## src/rtl/datapath_pkg.sv

```systemverilog
// rtl/datapath_pkg.sv - ALU opcode and FSM state encodings shared by the multicycle datapath
package datapath_pkg;

  typedef enum logic [3:0] {
    ALU_ADD  = 4'b0000,
    ALU_SLL  = 4'b0001,
    ALU_SLT  = 4'b0010,
    ALU_SLTU = 4'b0011,
    ALU_XOR  = 4'b0100,
    ALU_SRL  = 4'b0101,
    ALU_OR   = 4'b0110,
    ALU_AND  = 4'b0111,
    ALU_SUB  = 4'b1000,
    ALU_MUL  = 4'b1010,
    ALU_SRA  = 4'b1101
  } alu_op_t;

  typedef enum logic [2:0] {
    S_IDLE,
    S_EXEC,
    S_MUL,
    S_MEM,
    S_WB
  } state_t;

endpackage

```

## src/rtl/datapath_mc_if.sv

```systemverilog
// rtl/datapath_mc_if.sv - controller and data-memory signal bundle for datapath_mc
interface datapath_mc_if #(
  parameter int NBITS      = 8,
  parameter int NREGS      = 32,
  parameter int WIDTH_ALUF = 4
);
  localparam int RW = $clog2(NREGS);

  logic                  start;
  logic                  ready;
  logic                  done;
  logic [RW-1:0]         RS1;
  logic [RW-1:0]         RS2;
  logic [RW-1:0]         RD;
  logic [NBITS-1:0]      IMM;
  logic [WIDTH_ALUF-1:0] ALUControl;
  logic                  ALUSrc;
  logic                  MemRead;
  logic                  MemWrite;
  logic                  RegWrite;
  logic                  link;
  logic [NBITS-1:0]      pclink;
  logic [NBITS-1:0]      PCReg;
  logic                  Zero;
  logic                  Neg;
  logic                  Carry;
  logic                  MemErr;
  logic                  MemReq;
  logic                  MemWe;
  logic                  MemAck;
  logic [NBITS-3:0]      Address;
  logic [NBITS-1:0]      WriteData;
  logic [NBITS-1:0]      ReadData;

  // Datapath side
  modport slave (
    input  start, RS1, RS2, RD, IMM, ALUControl, ALUSrc, MemRead, MemWrite,
           RegWrite, link, pclink, MemAck, ReadData,
    output ready, done, PCReg, Zero, Neg, Carry, MemErr, MemReq, MemWe,
           Address, WriteData
  );

  // Controller / memory side
  modport master (
    output start, RS1, RS2, RD, IMM, ALUControl, ALUSrc, MemRead, MemWrite,
           RegWrite, link, pclink, MemAck, ReadData,
    input  ready, done, PCReg, Zero, Neg, Carry, MemErr, MemReq, MemWe,
           Address, WriteData
  );

endinterface

```

## src/rtl/datapath_mc_alu.sv

```systemverilog
// rtl/datapath_mc_alu.sv - combinational RV-style ALU with compare flags (module alu_mc)
module alu_mc
  import datapath_pkg::*;
#(
  parameter int NBITS      = 8,
  parameter int WIDTH_ALUF = 4
) (
  input  logic [NBITS-1:0]      a,
  input  logic [NBITS-1:0]      b,
  input  logic [WIDTH_ALUF-1:0] op,
  output logic [NBITS-1:0]      result,
  output logic                  zero,
  output logic                  neg,
  output logic                  carry
);
  localparam int SHW = $clog2(NBITS);

  logic [SHW-1:0]   shamt;
  logic [NBITS-1:0] diff;

  assign shamt = b[SHW-1:0];

  // Flags always come from A-B so that branches work regardless of the opcode
  assign {carry, diff} = {1'b0, a} + {1'b0, ~b} + {{NBITS{1'b0}}, 1'b1};
  assign zero = (a == b);
  assign neg  = ($signed(a) < $signed(b));

  // Opcode decode; anything not listed (including MUL, handled by the top) falls back to ADD
  always_comb begin
    result = a + b;
    case (op)
      ALU_SLL:  result = a << shamt;
      ALU_SLT:  result = {{(NBITS-1){1'b0}}, neg};
      ALU_SLTU: result = {{(NBITS-1){1'b0}}, ~carry};
      ALU_XOR:  result = a ^ b;
      ALU_SRL:  result = a >> shamt;
      ALU_OR:   result = a | b;
      ALU_AND:  result = a & b;
      ALU_SUB:  result = diff;
      ALU_SRA:  result = NBITS'($signed(a) >>> shamt);
      default:  result = a + b;
    endcase
  end

endmodule

```

## src/rtl/datapath_mc.sv

```systemverilog
// rtl/datapath_mc.sv - multicycle datapath top: FSM, register file, memory timeout; DATAPATH_MUL_EN adds shift-add MUL
module datapath_mc
  import datapath_pkg::*;
#(
  parameter int NBITS       = 8,
  parameter int NREGS       = 32,
  parameter int WIDTH_ALUF  = 4,
  parameter int MEM_TIMEOUT = 16
) (
  input logic           clock,
  input logic           reset,
  datapath_mc_if.slave  bus
);
  localparam int RW = $clog2(NREGS);
  localparam int TW = $clog2(MEM_TIMEOUT + 1) + 1;
  localparam logic [TW-1:0] TMO_ONE = 1;
`ifdef DATAPATH_MUL_EN
  localparam int CW = $clog2(NBITS) + 1;
  localparam logic [CW-1:0] MUL_ONE  = 1;
  localparam logic [CW-1:0] MUL_LAST = CW'(NBITS - 1);
`endif

  state_t                state_q, state_d;
  logic [NBITS-1:0]      regs_q [NREGS];
  logic [NBITS-1:0]      src_a_q, src_a_d, src_b_q, src_b_d;
  logic [NBITS-1:0]      st_data_q, st_data_d;
  logic [RW-1:0]         rd_q, rd_d;
  logic [WIDTH_ALUF-1:0] op_q, op_d;
  logic                  mem_read_q, mem_read_d, mem_write_q, mem_write_d;
  logic                  reg_write_q, reg_write_d, link_q, link_d;
  logic [NBITS-1:0]      pclink_q, pclink_d;
  logic [NBITS-1:0]      alu_res_q, alu_res_d, rdata_q, rdata_d, pc_reg_q, pc_reg_d;
  logic                  zero_q, zero_d, neg_q, neg_d, carry_q, carry_d;
  logic                  mem_err_q, mem_err_d;
  logic [TW-1:0]         tmo_cnt_q, tmo_cnt_d;
  logic                  ready_q, ready_d, done_q, done_d;
  logic                  mem_req_q, mem_req_d, mem_we_q, mem_we_d;
`ifdef DATAPATH_MUL_EN
  logic [CW-1:0]         mul_cnt_q, mul_cnt_d;
`endif

  logic [NBITS-1:0]      alu_y;
  logic                  alu_zero, alu_neg, alu_carry;
  logic                  wr_en;
  logic [NBITS-1:0]      wr_data;

  alu_mc #(.NBITS(NBITS), .WIDTH_ALUF(WIDTH_ALUF)) u_alu (
    .a      (src_a_q),
    .b      (src_b_q),
    .op     (op_q),
    .result (alu_y),
    .zero   (alu_zero),
    .neg    (alu_neg),
    .carry  (alu_carry)
  );

  // Next-state and next-output computation for the EXEC/MUL/MEM/WB sequence
  always_comb begin
    state_d     = state_q;
    src_a_d     = src_a_q;
    src_b_d     = src_b_q;
    st_data_d   = st_data_q;
    rd_d        = rd_q;
    op_d        = op_q;
    mem_read_d  = mem_read_q;
    mem_write_d = mem_write_q;
    reg_write_d = reg_write_q;
    link_d      = link_q;
    pclink_d    = pclink_q;
    alu_res_d   = alu_res_q;
    rdata_d     = rdata_q;
    pc_reg_d    = pc_reg_q;
    zero_d      = zero_q;
    neg_d       = neg_q;
    carry_d     = carry_q;
    mem_err_d   = mem_err_q;
    tmo_cnt_d   = tmo_cnt_q;
`ifdef DATAPATH_MUL_EN
    mul_cnt_d   = mul_cnt_q;
`endif
    wr_en       = 1'b0;
    // A store with MemRead also set keeps the ALU result
    if (link_q)
      wr_data = pclink_q;
    else if (mem_read_q && !mem_write_q)
      wr_data = rdata_q;
    else
      wr_data = alu_res_q;

    case (state_q)
      S_IDLE: begin
        if (bus.start) begin
          src_a_d     = regs_q[bus.RS1];
          src_b_d     = bus.ALUSrc ? bus.IMM : regs_q[bus.RS2];
          st_data_d   = regs_q[bus.RS2];
          pc_reg_d    = regs_q[bus.RS1];
          rd_d        = bus.RD;
          op_d        = bus.ALUControl;
          mem_read_d  = bus.MemRead;
          mem_write_d = bus.MemWrite;
          reg_write_d = bus.RegWrite;
          link_d      = bus.link;
          pclink_d    = bus.pclink;
          mem_err_d   = 1'b0;
          state_d     = S_EXEC;
        end
      end
      S_EXEC: begin
        alu_res_d = alu_y;
        zero_d    = alu_zero;
        neg_d     = alu_neg;
        carry_d   = alu_carry;
        tmo_cnt_d = '0;
        if (mem_read_q || mem_write_q)
          state_d = S_MEM;
        else
          state_d = S_WB;
`ifdef DATAPATH_MUL_EN
        if (op_q == ALU_MUL) begin
          alu_res_d = '0;
          mul_cnt_d = '0;
          state_d   = S_MUL;
        end
`endif
      end
`ifdef DATAPATH_MUL_EN
      S_MUL: begin
        // One partial product per cycle; operands are consumed in place
        if (src_b_q[0])
          alu_res_d = alu_res_q + src_a_q;
        src_a_d   = src_a_q << 1;
        src_b_d   = src_b_q >> 1;
        mul_cnt_d = mul_cnt_q + MUL_ONE;
        if (mul_cnt_q == MUL_LAST)
          state_d = S_WB;
      end
`endif
      S_MEM: begin
        if (bus.MemAck) begin
          rdata_d = bus.ReadData;
          state_d = S_WB;
        end else if ((MEM_TIMEOUT != 0) && (32'(tmo_cnt_q) == MEM_TIMEOUT - 1)) begin
          mem_err_d = 1'b1;
          state_d   = S_WB;
        end else begin
          tmo_cnt_d = tmo_cnt_q + TMO_ONE;
        end
      end
      S_WB: begin
        wr_en   = reg_write_q && (rd_q != '0) && !mem_err_q;
        state_d = S_IDLE;
      end
      default: state_d = S_IDLE;
    endcase

    ready_d   = (state_d == S_IDLE);
    done_d    = (state_d == S_WB);
    mem_req_d = (state_d == S_MEM);
    mem_we_d  = (state_d == S_MEM) && mem_write_d;
  end

  // State, latched operands and registered outputs
  always_ff @(posedge clock or posedge reset) begin
    if (reset) begin
      state_q     <= S_IDLE;
      src_a_q     <= '0;
      src_b_q     <= '0;
      st_data_q   <= '0;
      rd_q        <= '0;
      op_q        <= '0;
      mem_read_q  <= 1'b0;
      mem_write_q <= 1'b0;
      reg_write_q <= 1'b0;
      link_q      <= 1'b0;
      pclink_q    <= '0;
      alu_res_q   <= '0;
      rdata_q     <= '0;
      pc_reg_q    <= '0;
      zero_q      <= 1'b0;
      neg_q       <= 1'b0;
      carry_q     <= 1'b0;
      mem_err_q   <= 1'b0;
      tmo_cnt_q   <= '0;
      ready_q     <= 1'b1;
      done_q      <= 1'b0;
      mem_req_q   <= 1'b0;
      mem_we_q    <= 1'b0;
`ifdef DATAPATH_MUL_EN
      mul_cnt_q   <= '0;
`endif
    end else begin
      state_q     <= state_d;
      src_a_q     <= src_a_d;
      src_b_q     <= src_b_d;
      st_data_q   <= st_data_d;
      rd_q        <= rd_d;
      op_q        <= op_d;
      mem_read_q  <= mem_read_d;
      mem_write_q <= mem_write_d;
      reg_write_q <= reg_write_d;
      link_q      <= link_d;
      pclink_q    <= pclink_d;
      alu_res_q   <= alu_res_d;
      rdata_q     <= rdata_d;
      pc_reg_q    <= pc_reg_d;
      zero_q      <= zero_d;
      neg_q       <= neg_d;
      carry_q     <= carry_d;
      mem_err_q   <= mem_err_d;
      tmo_cnt_q   <= tmo_cnt_d;
      ready_q     <= ready_d;
      done_q      <= done_d;
      mem_req_q   <= mem_req_d;
      mem_we_q    <= mem_we_d;
`ifdef DATAPATH_MUL_EN
      mul_cnt_q   <= mul_cnt_d;
`endif
    end
  end

  // Register file; x0 is never written so it reads as zero
  always_ff @(posedge clock or posedge reset) begin
    if (reset) begin
      for (int i = 0; i < NREGS; i++)
        regs_q[i] <= '0;
    end else if (wr_en) begin
      regs_q[rd_q] <= wr_data;
    end
  end

  assign bus.ready     = ready_q;
  assign bus.done      = done_q;
  assign bus.PCReg     = pc_reg_q;
  assign bus.Zero      = zero_q;
  assign bus.Neg       = neg_q;
  assign bus.Carry     = carry_q;
  assign bus.MemErr    = mem_err_q;
  assign bus.MemReq    = mem_req_q;
  assign bus.MemWe     = mem_we_q;
  assign bus.Address   = alu_res_q[NBITS-1:2];
  assign bus.WriteData = st_data_q;

endmodule

```

## src/flat_wrapper.sv

```systemverilog
// flat-port wrapper written by rule: the top's interface ports become plain ports
module datapath_mc_flat import datapath_pkg::*;
#(
  parameter int NBITS       = 8,
  parameter int NREGS       = 32,
  parameter int WIDTH_ALUF  = 4,
  parameter int MEM_TIMEOUT = 16
)
  (clock, reset, bus_start, bus_RS1, bus_RS2, bus_RD, bus_IMM, bus_ALUControl, bus_ALUSrc, bus_MemRead, bus_MemWrite, bus_RegWrite, bus_link, bus_pclink, bus_MemAck, bus_ReadData, bus_ready, bus_done, bus_PCReg, bus_Zero, bus_Neg, bus_Carry, bus_MemErr, bus_MemReq, bus_MemWe, bus_Address, bus_WriteData);
  datapath_mc_if #(.NBITS(NBITS), .NREGS(NREGS), .WIDTH_ALUF(WIDTH_ALUF)) bus_i ();
  input logic clock;
  input logic reset;
  input wire logic [$bits(bus_i.start)-1:0] bus_start;
  input wire logic [$bits(bus_i.RS1)-1:0] bus_RS1;
  input wire logic [$bits(bus_i.RS2)-1:0] bus_RS2;
  input wire logic [$bits(bus_i.RD)-1:0] bus_RD;
  input wire logic [$bits(bus_i.IMM)-1:0] bus_IMM;
  input wire logic [$bits(bus_i.ALUControl)-1:0] bus_ALUControl;
  input wire logic [$bits(bus_i.ALUSrc)-1:0] bus_ALUSrc;
  input wire logic [$bits(bus_i.MemRead)-1:0] bus_MemRead;
  input wire logic [$bits(bus_i.MemWrite)-1:0] bus_MemWrite;
  input wire logic [$bits(bus_i.RegWrite)-1:0] bus_RegWrite;
  input wire logic [$bits(bus_i.link)-1:0] bus_link;
  input wire logic [$bits(bus_i.pclink)-1:0] bus_pclink;
  input wire logic [$bits(bus_i.MemAck)-1:0] bus_MemAck;
  input wire logic [$bits(bus_i.ReadData)-1:0] bus_ReadData;
  output wire logic [$bits(bus_i.ready)-1:0] bus_ready;
  output wire logic [$bits(bus_i.done)-1:0] bus_done;
  output wire logic [$bits(bus_i.PCReg)-1:0] bus_PCReg;
  output wire logic [$bits(bus_i.Zero)-1:0] bus_Zero;
  output wire logic [$bits(bus_i.Neg)-1:0] bus_Neg;
  output wire logic [$bits(bus_i.Carry)-1:0] bus_Carry;
  output wire logic [$bits(bus_i.MemErr)-1:0] bus_MemErr;
  output wire logic [$bits(bus_i.MemReq)-1:0] bus_MemReq;
  output wire logic [$bits(bus_i.MemWe)-1:0] bus_MemWe;
  output wire logic [$bits(bus_i.Address)-1:0] bus_Address;
  output wire logic [$bits(bus_i.WriteData)-1:0] bus_WriteData;
  assign bus_i.start = bus_start;
  assign bus_i.RS1 = bus_RS1;
  assign bus_i.RS2 = bus_RS2;
  assign bus_i.RD = bus_RD;
  assign bus_i.IMM = bus_IMM;
  assign bus_i.ALUControl = bus_ALUControl;
  assign bus_i.ALUSrc = bus_ALUSrc;
  assign bus_i.MemRead = bus_MemRead;
  assign bus_i.MemWrite = bus_MemWrite;
  assign bus_i.RegWrite = bus_RegWrite;
  assign bus_i.link = bus_link;
  assign bus_i.pclink = bus_pclink;
  assign bus_i.MemAck = bus_MemAck;
  assign bus_i.ReadData = bus_ReadData;
  assign bus_ready = bus_i.ready;
  assign bus_done = bus_i.done;
  assign bus_PCReg = bus_i.PCReg;
  assign bus_Zero = bus_i.Zero;
  assign bus_Neg = bus_i.Neg;
  assign bus_Carry = bus_i.Carry;
  assign bus_MemErr = bus_i.MemErr;
  assign bus_MemReq = bus_i.MemReq;
  assign bus_MemWe = bus_i.MemWe;
  assign bus_Address = bus_i.Address;
  assign bus_WriteData = bus_i.WriteData;
  datapath_mc #(.NBITS(NBITS), .NREGS(NREGS), .WIDTH_ALUF(WIDTH_ALUF), .MEM_TIMEOUT(MEM_TIMEOUT)) u_core (.clock(clock), .reset(reset), .bus(bus_i));
endmodule
```

## config.mk

```make
export PLATFORM = asap7
export DESIGN_NAME = datapath_mc_flat
export DESIGN_NICKNAME = d
export VERILOG_FILES = /design/src/rtl/datapath_pkg.sv /design/src/rtl/datapath_mc_if.sv /design/src/rtl/datapath_mc_alu.sv /design/src/rtl/datapath_mc.sv /design/src/flat_wrapper.sv
export SDC_FILE = /design/constraint.sdc
export NUM_CORES = 1
export LEC_CHECK = 0
export ABC_AREA = 1
export ABC_CLOCK_PERIOD_IN_PS = 1650
export BUFFER_PORTS_ARGS = -buffer_cell BUFx2_ASAP7_75t_R
export CORE_ASPECT_RATIO = 1.2
export CORE_MARGIN = 2.5
export CORE_UTILIZATION = 61
export CORNER = BC
export DETAILED_ROUTE_END_ITERATION = 6
export GPL_TIMING_DRIVEN = 0
export PLACE_DENSITY = 0.8
export SYNTH_ARGS = -nofsm -noshare
export SYNTH_HDL_FRONTEND = slang
export SYNTH_SLANG_ARGS = --single-unit
```

## constraint.sdc

```tcl
# times in ps, capacitances in fF
create_clock -name clock -period 1650 [get_ports clock]
set_clock_uncertainty 20 [all_clocks]
set_input_delay 330 -clock clock [delete_from_list [all_inputs] [get_ports clock]]
set_output_delay 330 -clock clock [all_outputs]
set_load 0.5 [all_outputs]
```

# --- Yosys cells after proc, flatten, opt, wreduce, memory -nomap -nowiden ---
# Cells that the tools add are included.
word_totals:
  input_bits: 52
  reg_bits: 334
  wordCells: 139
  output_inout_bits: 30
op_classes:
  shift: 3
  addsub: 4
  n_lt_le_gt_ge: 5
  muxes: 28
  bitwise_logic: 8
  eq_ne: 20
  n_reduce_logical: 17
op_table:
  columns: ["cell", "n"]
  rows:
  - ["bitwise mux 256 bit", 1]
  - ["binary-select mux 8 bit (select 5 bit)", 2]
  - ["case mux 8 bit (9 select lines)", 1]
  - ["two-way mux 8 bit", 8]
  - ["demux 8 bit (select 5 bit)", 1]
  - [">= comparator 6 bit (second input constant)", 3]
  - ["inverter 5 -> 6 bit", 3]
  - ["equality test 4 x 3 -> 1 bit (second input constant)", 4]
  - ["two-way mux 3 bit", 4]
  - ["two-way mux 6 bit", 2]
  - ["case mux 6 bit (2 select lines)", 1]
  - ["adder 8 x 8 -> 9 bit", 1]
  - ["adder 9 x 1 -> 9 bit (second input constant)", 1]
  - ["case mux 3 bit (3 select lines)", 1]
  - ["adder 8 bit", 1]
  - ["AND 8 bit", 1]
  - ["equality test 4 x 2 -> 1 bit (second input constant)", 2]
  - ["equality test 4 bit (second input constant)", 2]
  - ["equality test 8 bit", 1]
  - ["< comparator 8 bit", 1]
  - ["inverter 8 bit", 1]
  - ["OR 8 bit", 1]
  - ["left shift 8 x 3 -> 8 bit", 1]
  - [">> shifter 8 x 3 -> 8 bit", 1]
  - ["other kinds (23)", 40]

# --- Depth between registers and ports, before layout ---
# Gate-level depths: netlist (run 1).
logic_depth:
  ltp_word: 6
  depth_mapped: 13
  ltp_nobuf: 12

# --- Cells and area by module ---
# A second synthesis (run 1) with hierarchy kept.
unflattened:
  cells_unflattened: 2719
  area_unflattened_um2: 347.194
modules_own_cells:
  columns: ["mod", "seq_area_each_um2", "cells_per_inst", "n_inst", "area_each_um2"]
  rows:
  - ["datapath_mc", 122.822, 2380, 1, 313.324]
  - ["alu_mc", 0.000, 339, 1, 33.869]

# --- Worst setup path before layout (run 1) ---
# Ideal clock, no wire load.
synth_path:
  path_type: "input -> register"
  from: "input port bus_RS2[0]"
  to: "register u_core.src_b_q[0]"
  setup_time_ps: 15.1
  stages: 11
  path_buffers: 3
  arrival_ps: 473.1
  required_time_ps: 1614.9
  path_slack_ps: 1141.8
  cell_sequence: "BUFx4f INVx3 BUFx6f BUFx3 AOI21x1 OAI21x1 AOI21x1 OAI21x1 NAND3x1 AOI21x1 OAI21x1"
synth_between:
  elab_chain_cells: 5
synth_lines:
  columns: ["element", "line_no", "text"]
  rows:
  - ["start: declaration", "flat_wrapper.sv:15", "input wire logic [$bits(bus_i.RS2)-1:0] bus_RS2;"]
  - ["inverter 5 -> 6 bit (not written as such)", "datapath_mc.sv:94", "src_b_d = bus.ALUSrc ? bus.IMM : regs_q[bus.RS2];"]
  - ["binary-select mux 8 bit (select 5 bit)", "datapath_mc.sv:94", null]
  - ["two-way mux 8 bit (not written as such) (2 in series)", "datapath_mc.sv:94", null]
  - ["two-way mux 8 bit", "datapath_mc.sv:94", null]
  - ["end signal: assignment", "datapath_mc.sv:194", "src_b_q <= src_b_d;"]
  - ["end: declaration", "datapath_mc.sv:25", "logic [NBITS-1:0] src_a_q, src_a_d, src_b_q, src_b_d;"]
# Every way passes these cells. The select of a mux whose other input is x is not followed.
# A chain may end at the register's enable or synchronous reset.

# --- Worst setup path after layout (run 1) ---
layout_path:
  from: "register u_core.pc_reg_q[1], in the netlist u_core.bus.PCReg[1]"
  to: "output port bus_PCReg[1]"
layout_rtl:
  columns: ["element", "line_no", "text"]
  rows:
  - ["start: declaration", "datapath_mc.sv:32", "logic [NBITS-1:0] alu_res_q, alu_res_d, rdata_q, rdata_d, pc_reg_q, pc_reg_d;"]
  - ["start signal: assignment", "datapath_mc.sv:205", "pc_reg_q <= pc_reg_d;"]
  - ["end: declaration", "flat_wrapper.sv:29", "output wire logic [$bits(bus_i.PCReg)-1:0] bus_PCReg;"]
# No word-level cell between the ends.

==> run metrics, run 1 <==
commonest cells after routing, fill and taps aside 453 x AO21x1, 335 x OAI21x1, 324 x DFFASRHQNx1, 324 x TIEHIx1, 280 x NAND2x1; DR WL/cell 2.92 um; share of layout cells above drive strength 1 16.1%; ys async rst share 100%; sequential share of the synthesized area 36.0%; Pwr Total 0.00149 W; Routed WL 9450 um; hpwl dp 7530 um; area of the multi-input gates 185 sq um; Antenna Nets Post-Route 0; Max Cap Viol 0; CP Capture Type output port; Mapped Area 341 sq um; Critical Path Fanout Max 7; die area 822 sq um; peak supply drop 3.18 mV; Layout fillers 2,922; via count 26,100; GPL Wtd Cong 0.706; Starting Density 61.7%; post-synth cell types 43; post-synthesis register bit count 324; Synth Flop Type DFFASRHQNx1; IO buf count 75; Hold Violations, Final 0; GR Overflow Total 0; crit start category flip-flop; RSZ-0062 raised after global routing false; post_cts resized 0; Crit-path slowest cell DFFASRHQNx1; area grow syn2layout 10.0%; outcome finished, final reports clean; crit path cell chain BUFx2, INVx1, BUFx2; FMAX 1850 MHz; I/O pin count 82; Final nets 3,091; CTS buffer count 18; Clk network pwr share 14.7%; fin crit period 542 ps; final hold slack 18.3 ps; largest net degree at the start of global routing 60; detailed-route DRC error count 0; Slew Limit Headroom 57.1%; CTS Root Cell BUFx8; vias in the first global route 23,000; Worst Path Arrival 192 ps; most common cell after layout, fill and taps aside AO21x1; CORE AREA 553 sq um; final setup vio count 0; Gate Count Post-Synth 2,612; Net Sw Frac 50.0%; Power per Cell Area 3960 nW/um^2; CP Data Required Time 1300 ps; Tightest Pin Transition 137 ps; synthesized area per cell 0.131 sq um; number of cell rows 95; # Post-CTS Setup Buffers 0; clock buffer depth 3; Power Internal 0.000742 W; ANT cells 0; Vert. Die Dim 30.9 um; Reg area 123 sq um; CP max stage delay 49 ps; Worst-Skew Late Latency 73 ps; Tightest Hold Check Type flip-flop to flip-flop; DR iter-0 viols 556; worst setup path class flip-flop to output port; clock slew at reported path FFs 14 ps; DR pass1 iterations 6; Combinational Power Share 57.6%; leakage 195 nW; sw power 0.000743 W; TritonCTS clock tree done; fin crit share 32.8%; Yosys warnings 1; global-route wire length before repair 13,800 um; Final Max Slew Viols 0; CTS Hold Bufs 0; Fin Setup TNS 0 ps; total track usage 13.4%; H-Tree Level Count 1; cell mode on critical path BUFx2; Die X 26.6 um; register share of total power 27.6%; post-DR vias/cell 8.05; CTS sink cnt 324
-- metal layers --
layer	vias up	GRT usage, %	routed length (um)
M1	9100	-	-
M2	14300	29.5	2850
M3	2364	28.5	4800
M4	247	2.80	1300
M5	8	4.18	466
M6	8	0.0591	4
M7	-	0.357	31
-- power by group through the flow --
stage / Sequential [W] / Combinational, W / Clock, W
2_1_floorplan: 0.000405 / 0.000706 / 0
3_5_place_dp: 0.000415 / 0.000846 / 0
5_1_grt: 0.000415 / 0.000883 / 0.000226
6_report: 0.000411 / 0.000856 / 0.000219
4_1_cts: 0.000410 / 0.000848 / 0.000218
3_3_place_gp: 0.000419 / 0.000835 / 0
-- cell usage after synthesis (4+ instances only) --
cell type,number,area [sq um]
XNOR2x2,5,0.802
AND4x2,6,0.700
AND2x2,26,2.27
OAI21x1,335,39.1
NAND3x1,30,4.81
BUFx12f,18,4.72
OR2x2,6,0.525
AO21x1,453,39.6
OA22x2,8,1.17
INVx3,4,0.292
INVx1,266,11.6
MAJx2,4,0.525
XOR2x2,10,1.60
BUFx3,30,2.62
INVx2,17,0.991
NAND2x1,280,24.5
BUFx2,120,8.75
NAND2x2,56,8.16
AOI21x1,262,30.6
DFFASRHQNx1,324,123
BUFx6f,26,3.79
OAI22x1,8,1.17
OA21x2,30,3.06
NOR2x1,233,20.4
AND3x1,25,2.19
-- registers in the layout (all words and copies together) (netlist names), 2 cells and up --
name / flops
u_core.alu_res_q: 8
u_core.bus.PCReg: 8
u_core.bus.WriteData: 8
u_core.op_q: 4
u_core.pclink_q: 8
u_core.rd_q: 5
u_core.rdata_q: 8
u_core.regs_q: 248
u_core.src_b_q: 8
u_core.state_q: 2
u_core.tmo_cnt_q: 6
-- kinds of logic (layout without fill, tap and decap cells) --
| logic type | count (synthesis) | in the layout | synth area share [%] |
|---|---|---|---|
| flops | 324 | 324 | 36.0 |
| xor+xnor | 15 | 15 | 0.705 |
| fa+ha+maj | 7 | 7 | 0.333 |
| other cells | 1 | 324 | 0.0128 |
| buf+inv | 486 | 599 | 9.78 |
| simple gates | 675 | 675 | 19.2 |
| compound gates | 1104 | 1104 | 34.0 |
-- path summary, 6_finish.rpt --
path | endpoint | slack [ps] | startpoint | cells after the start
worst max-delay path | bus_PCReg[1] | 1108 | u_core.bus.PCReg[1] | 3
worst min-delay path | u_core.bus.Carry | 18 | u_core.bus.Carry | 1
worst max register to register | u_core.alu_res_q[3] | 1327 | u_core.src_b_q[1] | 12
worst min register to register | u_core.bus.Carry | 18 | u_core.bus.Carry | 1
max in group asynchronous | u_core.regs_q[46] | 1196 | reset | 5
min in group asynchronous | u_core.alu_res_q[3] | 253 | reset | 2
-- critical path: cells and delay by family (launching register included) --
kind	cells	cell delay, ps
buffers and inverters	3	74
DFF	1	49
-- per-stage QoR --
stage | area [sq um] | setup WS, ps | cells | utilization (%)
6_report | 375 | 1108 | 3238 | 67.9
5_1_grt | 375 | 1103 | 3238 | 67.9
4_1_cts | 375 | 1105 | 3238 | 67.9
3_5_place_dp | 368 | 1097 | 3206 | 66.6
3_3_place_gp | 366 | 239 | 3200 | 66.3
2_1_floorplan | 355 | 464 | 2935 | -
-- layout make-up --
| cell class | instances | area share, % |
|---|---|---|
| inverters | 287 | 3.45 |
| repair buffers | 81 | 1.97 |
| well taps | 190 | 1.48 |
| plain buffers | 199 | 5.45 |
| flip-flops and latches | 324 | 32.7 |
| clock buffers | 26 | 1.71 |
| multi-input cells | 1801 | 49.2 |
| tie cells | 324 | 3.78 |
| clock inverters | 6 | 0.202 |
No activity file was read; power rests on OpenSTA's default activity.
==> run 2: changes to the inputs <==
ABC_CLOCK_PERIOD_IN_PS = 520   (was 1650)
clock period = 520 ps   (was 1650 ps; I/O delays follow)
==> run 2 against run 1 <==
Effect of this change: the flow now finishes with violations (slew limit); count of clock-buffer cells in the layout is 1 lower; setup slack worse by 910 ps; hold slack worse by 1.8 ps; sequential power grew to 3.2 times the previous value; via count is 1.0% higher; largest cell class unchanged; largest power group unchanged.
==> run metrics, run 2 (synthesized netlist as in run 1, its figures left out) <==
Largest register FFs 248 (unchanged); final instance area 375 sq um (about the same); clock slew at reported path FFs 16 ps (was 14 ps); largest net degree at the start of global routing 117 (was 60); DR WL/cell 2.92 um (about the same); most common cell after layout, fill and taps aside AO21x1 (unchanged); r2r endpoint u_core.alu_res_q[3] (unchanged); CTS Root Cell BUFx8 (unchanged); global-route wire length before repair 13,900 um (was 13,800 um); I/O pin count 82 (unchanged); CP Capture Type flip-flop (was output port); FMAX 3110 MHz; final hold slack 16.5 ps (was 18.3 ps); outcome finished, violations left (was finished, final reports clean); vias in the first global route 23,200 (was 23,000); H-Tree Level Count 1 (unchanged); failing checks slew limit; share of layout cells above drive strength 1 16.0% (was 16.1%); post_cts resized 0 (unchanged); fin crit period 322 ps; Critical Path Fanout Max 11 (was 7); CTS sink cnt 324 (unchanged); total track usage 13.4% (about the same); Worst-Skew Late Latency 75 ps (was 73 ps); Tightest Pin Transition 390 ps (was 137 ps); Fin Setup TNS 0 ps (unchanged); IO buf count 75 (unchanged); Routed WL 9450 um (about the same); Crit-path slowest cell DFFASRHQNx1 (unchanged); GR Overflow Total 0 (unchanged); peak supply drop 9.55 mV (was 3.18 mV); Starting Density 61.7% (unchanged); GPL Wtd Cong 0.696 (was 0.706); Hold Violations, Final 0 (unchanged); Antenna Nets Post-Route 0 (unchanged); # Post-CTS Setup Buffers 0 (unchanged); die area 822 sq um (unchanged); Final Worst Setup Slack 198 ps (was 1108 ps); worst setup path class flip-flop to flip-flop (was flip-flop to output port); Worst Path Arrival 357 ps (was 192 ps); CP max stage delay 40 ps (was 49 ps); Slew Limit Headroom -22.0% (was 57.1%); Vert. Die Dim 30.9 um (unchanged); CTS Hold Bufs 0 (unchanged); DR iter-0 viols 470 (was 556); CORE AREA 553 sq um (unchanged); via count 26,300 (was 26,100); final setup vio count 0 (unchanged); pre-CTS WS 193 ps (was 1097 ps); Layout fillers 2,869 (was 2,922); DR pass1 iterations 4 (was 6); Tightest Hold Check Type primary input to async pin (was flip-flop to flip-flop); Power per Cell Area 12,600 nW/um^2 (was 3960 nW/um^2); Max Cap Viol 0 (unchanged); Pwr Total 0.00474 W (was 0.00149 W); CTS buffer count 18 (unchanged); Die X 26.6 um (unchanged); number of cell rows 95 (unchanged); TritonCTS clock tree done (unchanged); commonest cells after routing, fill and taps aside 453 x AO21x1, 335 x OAI21x1, 324 x DFFASRHQNx1, 324 x TIEHIx1, 280 x NAND2x1 (unchanged); hpwl dp 7500 um (was 7530 um); Final Max Slew Viols 71 (was 0); R2R cell count 12 (unchanged); ANT cells 0 (unchanged); post-DR vias/cell 8.13 (was 8.05); leakage 194 nW (was 195 nW); area grow syn2layout 10.0% (about the same); FF-to-FF Start u_core.src_b_q[1] (unchanged); Final nets 3,088 (was 3,091); Reg area 123 sq um (unchanged); crit start category flip-flop (unchanged); clock buffer depth 3 (unchanged); R2R Setup Slk 198 ps (was 1327 ps); area of the multi-input gates 185 sq um (unchanged); crit path cell chain BUFx2, INVx2, BUFx3, FAx1, INVx1, FAx1, INVx1, XOR2x2, OR2x2, NAND3x1, NOR2x1, AOI21x1 (was BUFx2, INVx1, BUFx2); CP Data Required Time 555 ps (was 1300 ps); Top reg by flops u_core.regs_q (unchanged); fin crit share 61.9%; RSZ-0062 raised after global routing false (unchanged); Cell Area, Placed 368 sq um (about the same); detailed-route DRC error count 0 (unchanged)
[run 2: changes by cell type in the layout (fill, tap and decap cells not counted)]
cell / change
CKINVDCx8: +1
INVx3: -2
INVx8: +1
BUFx2: -3
BUFx24: +2
BUFx12: +1
INVx5: +1
BUFx16f: -5
BUFx8: +1
[run 2: routing by layer]
metal	vias up	GRT usage [%]	wire, um
M1	9093	-	-
M2	14700	29.4	2860
M4	259	2.85	1280
M7	-	0.768	63
M3	2244	28.8	4830
M5	12	3.62	407
M6	12	0.0222	3
[run 2: worst max-delay path by stage]
stage | startpoint | to | depth (start not counted)
floorplan | reset | u_core.bus.ready | 1
global placement | reset | u_core.bus.ready | 2
detailed placement | bus_RS2[1] | u_core.src_b_q[3] | 10
CTS | u_core.bus.PCReg[1] | bus_PCReg[1] | 3
global route | u_core.src_b_q[1] | u_core.alu_res_q[3] | 12
finish | u_core.src_b_q[1] | u_core.alu_res_q[3] | 12
[run 2: where the power goes]
part	internal [W]	switching [W]	total [W]
clock	0.000366	0.000352	0.000718
combinational	0.000944	0.00178	0.00272
sequential	0.00106	0.000243	0.00130
total	0.00237	0.00237	0.00474
[run 2: layout make-up]
type / instances / area share [%]
clock buffer: 25 / 1.76
tie: 324 / 3.78
inverter: 287 / 3.47
sequential: 324 / 32.7
tap: 190 / 1.48
buffer: 199 / 5.45
multi-input combinational: 1801 / 49.3
clock inverter: 7 / 0.295
timing repair buffer: 78 / 1.78
[run 2: worst max-delay path: cells and delay by family, from the launching register on]
family	cells	cell delay, ps
buffers and inverters	5	116
adder cells (fa/ha/maj)	2	51
flip-flops	1	40
AO/OA/AOI/OAI	1	9
XOR/XNOR	1	22
AND/OR/NAND/NOR	3	41
[run 2: per-stage QoR]
| stage | util (%) | std cells |
|---|---|---|
| 6_report | 67.9 | 3235 |
| 5_1_grt | 67.9 | 3235 |
| 4_1_cts | 67.9 | 3235 |
| 3_5_place_dp | 66.5 | 3203 |
| 3_3_place_gp | 66.3 | 3200 |
| 2_1_floorplan | - | 2935 |
